<file path="src/rtl/muldiv_unit.sv">
// rtl/muldiv_unit.sv - Multi-cycle multiply/divide unit owning the HI/LO registers.
// Optional div_zero output port enabled by defining DIVZERO_FLAG_EN.
module muldiv_unit #(
  parameter int WIDTH      = 32,
  parameter int MUL_STAGES = 2
) (
  input  logic             clk,
  input  logic             rst_n,
  input  logic             start,
  input  logic [1:0]       op,
  input  logic [WIDTH-1:0] a,
  input  logic [WIDTH-1:0] b,
  input  logic             flush,
  input  logic             wr_hi,
  input  logic             wr_lo,
  input  logic [WIDTH-1:0] wr_data,
  output logic             busy,
  output logic             done,
  output logic [WIDTH-1:0] hi,
`ifdef DIVZERO_FLAG_EN
  output logic [WIDTH-1:0] lo,
  output logic             div_zero
`else
  output logic [WIDTH-1:0] lo
`endif
);

  localparam int CW = $clog2(WIDTH + MUL_STAGES + 1);

  typedef enum logic [2:0] {S_IDLE, S_MUL, S_DIV_INIT, S_DIV_ITER, S_DIV_FIX} state_t;

  state_t             r_state, w_next;
  logic [CW-1:0]      r_cnt;
  logic [WIDTH-1:0]   r_ma, r_mb, r_quo, r_rem, r_div, r_hi, r_lo;
  logic               r_signed, r_neg_q, r_neg_r, r_dz, r_done, r_div_zero;
  logic [2*WIDTH-1:0] r_pipe [MUL_STAGES];

  logic               w_res_we, w_accept;
  logic [WIDTH-1:0]   w_res_hi, w_res_lo, w_abs_a, w_abs_b;
  logic [2*WIDTH-1:0] w_ma_ext, w_mb_ext, w_prod;
  logic [WIDTH:0]     w_sh, w_diff;

  assign busy = (r_state != S_IDLE) || r_done;
  assign done = r_done;
  assign hi   = r_hi;
  assign lo   = r_lo;
`ifdef DIVZERO_FLAG_EN
  assign div_zero = r_div_zero;
`endif

  assign w_ma_ext = r_signed ? {{WIDTH{r_ma[WIDTH-1]}}, r_ma} : {{WIDTH{1'b0}}, r_ma};
  assign w_mb_ext = r_signed ? {{WIDTH{r_mb[WIDTH-1]}}, r_mb} : {{WIDTH{1'b0}}, r_mb};
  assign w_prod   = w_ma_ext * w_mb_ext;

  assign w_abs_a  = (r_signed && r_ma[WIDTH-1]) ? -r_ma : r_ma;
  assign w_abs_b  = (r_signed && r_mb[WIDTH-1]) ? -r_mb : r_mb;
  // Restoring step: shift next dividend bit into the partial remainder, try the subtract.
  assign w_sh     = {r_rem, r_quo[WIDTH-1]};
  assign w_diff   = w_sh - {1'b0, r_div};
  assign w_accept = (r_state == S_IDLE) && (w_next != S_IDLE);

  always_comb begin
    w_next   = r_state;
    w_res_we = 1'b0;
    w_res_hi = '0;
    w_res_lo = '0;
    unique case (r_state)
      S_IDLE:     if (start && !r_done) w_next = op[1] ? S_DIV_INIT : S_MUL;
      S_MUL: begin
        {w_res_hi, w_res_lo} = r_pipe[MUL_STAGES-1];
        if (r_cnt == CW'(MUL_STAGES)) begin
          w_next   = S_IDLE;
          w_res_we = 1'b1;
        end
      end
      S_DIV_INIT: w_next = S_DIV_ITER;
      S_DIV_ITER: if (r_cnt == CW'(WIDTH - 1)) w_next = S_DIV_FIX;
      S_DIV_FIX: begin
        w_res_lo = r_dz ? '1 : (r_neg_q ? -r_quo : r_quo);
        w_res_hi = r_neg_r ? -r_rem : r_rem;
        w_next   = S_IDLE;
        w_res_we = 1'b1;
      end
      default:    w_next = S_IDLE;
    endcase
    if (flush) begin
      w_next   = S_IDLE;
      w_res_we = 1'b0;
    end
  end

  always_ff @(posedge clk or negedge rst_n) begin
    if (!rst_n) begin
      r_state    <= S_IDLE;
      r_cnt      <= '0;
      r_ma       <= '0;
      r_mb       <= '0;
      r_signed   <= 1'b0;
      r_quo      <= '0;
      r_rem      <= '0;
      r_div      <= '0;
      r_neg_q    <= 1'b0;
      r_neg_r    <= 1'b0;
      r_dz       <= 1'b0;
      r_hi       <= '0;
      r_lo       <= '0;
      r_done     <= 1'b0;
      r_div_zero <= 1'b0;
      for (int i = 0; i < MUL_STAGES; i++) r_pipe[i] <= '0;
    end else begin
      r_state    <= w_next;
      r_done     <= w_res_we;
      r_div_zero <= w_res_we && (r_state == S_DIV_FIX) && r_dz;
      r_cnt      <= ((r_state == S_MUL || r_state == S_DIV_ITER) && w_next == r_state) ?
                    r_cnt + 1'b1 : '0;
      r_pipe[0]  <= w_prod;
      for (int i = 1; i < MUL_STAGES; i++) r_pipe[i] <= r_pipe[i-1];
      if (w_accept) begin
        r_ma     <= a;
        r_mb     <= b;
        r_signed <= ~op[0];
      end
      if (r_state == S_DIV_INIT) begin
        r_quo   <= w_abs_a;
        r_div   <= w_abs_b;
        r_rem   <= '0;
        r_dz    <= (r_mb == '0);
        r_neg_q <= r_signed && (r_ma[WIDTH-1] ^ r_mb[WIDTH-1]);
        r_neg_r <= r_signed && r_ma[WIDTH-1];
      end else if (r_state == S_DIV_ITER) begin
        if (!w_diff[WIDTH]) begin
          r_rem <= w_diff[WIDTH-1:0];
          r_quo <= {r_quo[WIDTH-2:0], 1'b1};
        end else begin
          r_rem <= w_sh[WIDTH-1:0];
          r_quo <= {r_quo[WIDTH-2:0], 1'b0};
        end
      end
      // A same-edge MTHI/MTLO is the younger instruction and overrides the result.
      if (wr_hi)         r_hi <= wr_data;
      else if (w_res_we) r_hi <= w_res_hi;
      if (wr_lo)         r_lo <= wr_data;
      else if (w_res_we) r_lo <= w_res_lo;
    end
  end

endmodule

</file>
<file path="config.mk">
export PLATFORM = ihp-sg13g2
export DESIGN_NAME = muldiv_unit
export DESIGN_NICKNAME = d
export VERILOG_FILES = /design/src/rtl/muldiv_unit.sv
export SDC_FILE = /design/constraint.sdc
export NUM_CORES = 2
export LEC_CHECK = 0
export BUFFER_PORTS_ARGS = -buffer_cell sg13g2_buf_2
export CORE_MARGIN = 20
export CORE_UTILIZATION = 50
export DETAILED_ROUTE_END_ITERATION = 16
export GPL_ROUTABILITY_DRIVEN = 0
export PLACE_DENSITY_LB_ADDON = 0.08
export SYNTH_ARGS = -nofsm -noshare
export SYNTH_HDL_FRONTEND = slang
export SYNTH_SLANG_ARGS = --single-unit
</file>
<file path="constraint.sdc">
create_clock -name clk -period 14.4 [get_ports clk]
set_input_delay 1.44 -clock clk [delete_from_list [all_inputs] [get_ports clk]]
set_output_delay 1.44 -clock clk [all_outputs]
set_load 0.01 [all_outputs]
</file>
---- Yosys cells after proc, flatten, opt, wreduce, memory -nomap -nowiden ----
Index checks and enable logic that the tools add are counted.
cells by class
  eq/ne operators ......................... 7
  reduce and logical (&&, ||, !) cells .... 16
  multipliers ............................. 1
  bitwise operators ....................... 2
  mux-type cells .......................... 29
  $add $sub $neg .......................... 6
operators by type and width
  cell                                                              count
  32-bit 2-to-1 mux                                                 14
  64-bit 2-to-1 mux                                                 2
  32-bit negator                                                    4
  32-bit one-hot mux with 2 select lines                            2
  64-bit by 64-bit multiplier with 64-bit output                    1
  33-bit by 32-bit subtractor with 33-bit output                    1
  32-bit logical NOT                                                1
  3-bit 2-to-1 mux                                                  4
  3-bit one-hot mux with 4 select lines                             1
  6-bit by 1-bit adder with 6-bit output (second input constant)    1
  3-bit by 2-bit == test with 1-bit output (second input constant)  2
  6-bit by 2-bit == test with 1-bit output (second input constant)  1
  6-bit by 5-bit == test with 1-bit output (second input constant)  1
  1-bit logical AND                                                 6
  6-bit 2-to-1 mux                                                  1
  2-bit nonzero test                                                3
  3-bit nonzero test                                                2
  3-bit by 1-bit == test with 1-bit output (second input constant)  1
  3-bit == test                                                     1
  3-bit == test (second input constant)                             1
  3-bit logical NOT                                                 1
  1-bit 2-to-1 mux                                                  3
  1-bit logical OR                                                  2
  2-bit 2-to-1 mux                                                  1
  4 further kinds                                                   4
storage, ports and cells
  register bits after elaboration ......... 366
  word-level logic and storage cells ...... 77
  bits of input ports ..................... 104
  output and inout bits ................... 66

---- Longest topological paths before layout ----
  word-level depth ........................ 8
  mapped depth ............................ 55
  gate-level depth less buffers ........... 39

---- Least setup slack after synthesis ----
OpenSTA, ideal clock, no wires.
  kind .................................... reg-to-reg
  start ................................... register r_mb[2]
  end ..................................... register r_pipe[126] (netlist name)
  library setup time ...................... 0.124 ns
  arrival time ............................ 5.863 ns
  path buffers ............................ 9
  cell stages (with the launch flop) ...... 49
  data required time ...................... 14.276 ns
  setup slack ............................. 8.413 ns
  cell sequence ........................... dfrbpq_1 buf_16 buf_16 buf_8 nand2_1 xnor2_1 xnor2_1 xnor2_1 and3_1 or2_1 xnor2_1 xnor2_1 buf_4 mux2_1 or4_1 xor2_1 buf_4 xnor2_1 (+13 left out) buf_4 a21oi_2 o21ai_1 a221oi_1 o21ai_1 a221oi_1 a221oi_1 or4_1 buf_2 a221oi_1 buf_2 o21ai_1 a221oi_1 buf_2 o21ai_1 a21oi_2 o21ai_1 xnor2_1
on the way
  word-level cells in the longest chain between the ends .. 2
ends and longest elaborated chain
  what                                            line  text
  from (decl)                                     34    logic [WIDTH-1:0] r_ma, r_mb, r_quo, r_rem, r_div, r_hi, r_lo;
  from (signal assigned)                          97    r_mb <= '0;
  from (signal assigned)                          120   r_mb <= b;
  64-bit 2-to-1 mux                               52    assign w_mb_ext = r_signed ? {{WIDTH{r_mb[WIDTH-1]}}, r_mb} : {{WIDTH{1'b0}}, r_mb};
  64-bit by 64-bit multiplier with 64-bit output  53    assign w_prod = w_ma_ext * w_mb_ext;
  net w_prod[62]                                  40    logic [2*WIDTH-1:0] w_ma_ext, w_mb_ext, w_prod;
  to (decl)                                       36    logic [2*WIDTH-1:0] r_pipe [MUL_STAGES];
The timed path passes the listed nets, and every way through them passes these cells.
A chain may end at the register's enable or synchronous reset.

---- Final worst setup path ----
  start ................................... register r_ma[1]
  end ..................................... register r_pipe[127] (netlist name)
on the way
  word-level cells in the longest chain between the ends .. 2
ends and longest elaborated chain
  what                                            line  text
  from (decl)                                     34
  from (signal assigned)                          96    r_ma <= '0;
  from (signal assigned)                          119   r_ma <= a;
  64-bit 2-to-1 mux                               51    assign w_ma_ext = r_signed ? {{WIDTH{r_ma[WIDTH-1]}}, r_ma} : {{WIDTH{1'b0}}, r_ma};
  64-bit by 64-bit multiplier with 64-bit output  53
  net w_prod[63]                                  40
The timed path passes the listed nets, and every way through them passes these cells.

==> metrics.yaml <==
synth_xor_area_frac: 0.262
path_buf_inv: 6
cts_root_buf: "buf_16"
ff2ff_path_depth: 45
timing.rr.end: "r_pipe[127]"
path_clk_slew_ns: 0.03
grt_pass1_vias: 86851
initial_core_util: 0.505
cts_setup_buffers: 0
syn_inst: 14438
path_delay_family: "compound AO/OA/AOI/OAI gates"
hold_path_end: "r_pipe[6]"
crit_path_end_kind: "flip-flop"
rsz0062_at_grt: "no"
setup_tns_ns: 0
synth-compound-area-share: 0.202
cts_hold_buf: 0
min_period_ns: 8.74
synth_comb_area_leader: "simple AND/OR/NAND/NOR gates"
cts_buffer_depth: 3
synth_fp_nets: 14542
io_pins: 170
insertion_delay_ns: 0.33
violations: "max-fanout violations"
syn_area_per_cell_um2: 11.4
portBuffers: 169
ys_ff_latch: 366
firstDrtPassIters: 6
grt_pass1_wl_um: 667000
reg2reg_slack_ns: 5.66
status: "complete, but fails checks"
drcViolationCount: 0
vias: 94575
worstReg2RegStart: "r_ma[1]"
die_x_um: 613
antenna_found_initial: 8
cp.arrival_ns: 8.93
taps: 0
die_h_um: 613
hp-start: "r_pipe[70]"
yosysWarnings: 1
drv_slew: 0
grtUsagemetal3: 0.260
grt_start_max_net_pins: 9
cp.required_ns: 14.59
crit_path_start_kind: "flip-flop"
wire_per_inst_um: 33.9
maxSlewHeadroom: 0.689
setup_viol: 0
post_drt_via_cell_ratio: 6.86
fin_nets: 13894
clock_sink_count: 366
slowest_stage: "o21ai_1"
rows: 150
slowest_delay_ns: 0.56
overflow: 0
cp_common_cell: "o21ai_1"
crit_path_max_fanout: 8
cap_violations: 0
yosysUniqueCellTypes: 38
drt_iter0_drc: 7547
drive_above_1_share: 0.0218
synth-simple-area-share: 0.278
core_mm2: 0.324
synth_ff_type: "dfrbpq_1"
grt.metal2_usage: 0.341
clock_skew_ns: 0.0344
synth_seq_area_share: 0.109
synth.area.mux_share: 0.0159
use_metal4: 0.0221
area_growth_syn_to_layout_pct: -5.17
tightest_slew_ns: 0.779
timing.fmax_ghz: 0.114
syn_area_mm2: 0.164
grt.busiest_layer: "Metal2"
crit_type: "flip-flop to flip-flop"
cts_buffers: 56
wirelength_um: 467000
dieArea_mm2: 0.375
grt_util_all_layers: 0.154
hp-class: "flip-flop to flip-flop"
hold_viol: 0
ant_nets: 0
drv_fanout: 1
dp_hpwl_um: 407000
timing.final.crit_share: 0.607
cts_tree: "built"
cts_max_level: 3
cts_resized: 0
min_path_cells: 0
[routing by layer]
metal | vias up | routed length, um
Metal5 | - | 1630
Metal4 | 134 | 44600
Metal3 | 4254 | 216000
Metal2 | 43978 | 205000
Metal1 | 46209 | -
[flip-flops by register name, indices dropped and copies added, names as in the netlist]
| signal | count |
|---|---|
| r_pipe | 128 |
| r_mb | 32 |
| r_div | 32 |
| r_quo | 32 |
| done | 1 |
| r_state | 3 |
| r_dz | 1 |
| r_ma | 32 |
| r_neg_r | 1 |
| r_rem | 32 |
| r_cnt | 6 |
| lo | 32 |
| r_neg_q | 1 |
| r_signed | 1 |
| hi | 32 |
[Yosys cell counts (58+ instances only)]
| cell | number | area share |
|---|---|---|
| nand2b_1 | 262 | 0.014 |
| xnor2_1 | 2255 | 0.20 |
| buf_8 | 198 | 0.028 |
| buf_4 | 177 | 0.016 |
| a21oi_1 | 852 | 0.047 |
| nand4_1 | 297 | 0.020 |
| dfrbpq_1 | 366 | 0.11 |
| or3_1 | 107 | 0.0083 |
| buf_1 | 1194 | 0.053 |
| a221oi_1 | 130 | 0.012 |
| o21ai_1 | 1585 | 0.088 |
| nand2_1 | 2295 | 0.10 |
| and2_1 | 282 | 0.016 |
| nor2b_1 | 156 | 0.0086 |
| a21o_1 | 348 | 0.027 |
| nand3_1 | 297 | 0.016 |
| nor2_1 | 938 | 0.042 |
| nor3_1 | 189 | 0.010 |
| nor4_1 | 58 | 0.0039 |
| inv_1 | 325 | 0.011 |
| or2_1 | 254 | 0.014 |
| xor2_1 | 708 | 0.063 |
| buf_2 | 282 | 0.016 |
| a22oi_1 | 398 | 0.026 |
| mux2_1 | 144 | 0.016 |
| and3_1 | 108 | 0.0084 |
[cell type report]
| cell class | count | area, um2 |
|---|---|---|
| clock buffers | 58 | 2630 |
| diodes | 4 | 21.8 |
| repair buffers | 1179 | 8870 |
| inverters | 330 | 1810 |
| flip-flops and latches | 366 | 17900 |
| multi-input cells | 11857 | 124000 |
| fillers | 20687 | 169000 |
| clock inverters | 2 | 16.3 |
[how the worst max path moves through the flow]
stage	from	to	slack, ns	cells past startpoint
global route	r_ma[2]	r_pipe[126]	5.09	45
finish	r_ma[1]	r_pipe[127]	5.66	45
CTS	r_mb[14]	r_pipe[126]	5.68	43
floorplan	r_mb[2]	r_pipe[126]	8.41	48
detailed placement	r_ma[2]	r_pipe[126]	5.69	45
global placement	r_mb[14]	r_pipe[126]	5.77	42
[layout by cell type, fill, tap and decap left out]
cell type,n
a21o_1,348
a21oi_1,852
a21oi_2,24
a221oi_1,130
a22oi_1,398
and2_1,282
and3_1,108
and4_1,47
antennanp,4
buf_1,1009
buf_16,58
buf_2,170
dfrbpq_1,366
inv_1,326
inv_2,5
inv_4,1
mux2_1,144
nand2_1,2295
nand2_2,16
nand2b_1,262
nand2b_2,2
nand3_1,297
nand3b_1,56
nand4_1,297
nor2_1,938
nor2_2,6
nor2b_1,156
nor3_1,189
nor3_2,6
nor4_1,58
nor4_2,12
o21ai_1,1585
or2_1,254
or2_2,1
or3_1,107
or4_1,24
xnor2_1,2255
xor2_1,708
[kinds of logic after synthesis]
kind of cell / count (synthesis)
AOI/OAI and AO/OA: 3337
xor gates and xnor gates: 2963
buffers and inverters: 2215
DFF: 366
muxes: 144
and+or+nand+nor: 5413
[stage by stage]
stage / setup slack (ns) / hold WS (ns) / util / cells / cell area, um2
floorplan: 8.41 / 0.184 / - / 14438 / 164000
global placement: 5.77 / 0.185 / 0.471 / 13732 / 153000
detailed placement: 5.69 / 0.184 / 0.471 / 13732 / 153000
CTS: 5.68 / 0.190 / 0.479 / 13792 / 155000
global route: 5.09 / 0.165 / 0.479 / 13794 / 155000
finish: 5.66 / 0.189 / 0.479 / 13796 / 155000
Power is not shown: default switching activity piles up to over one toggle a cycle in this logic, so the estimate is an artifact.
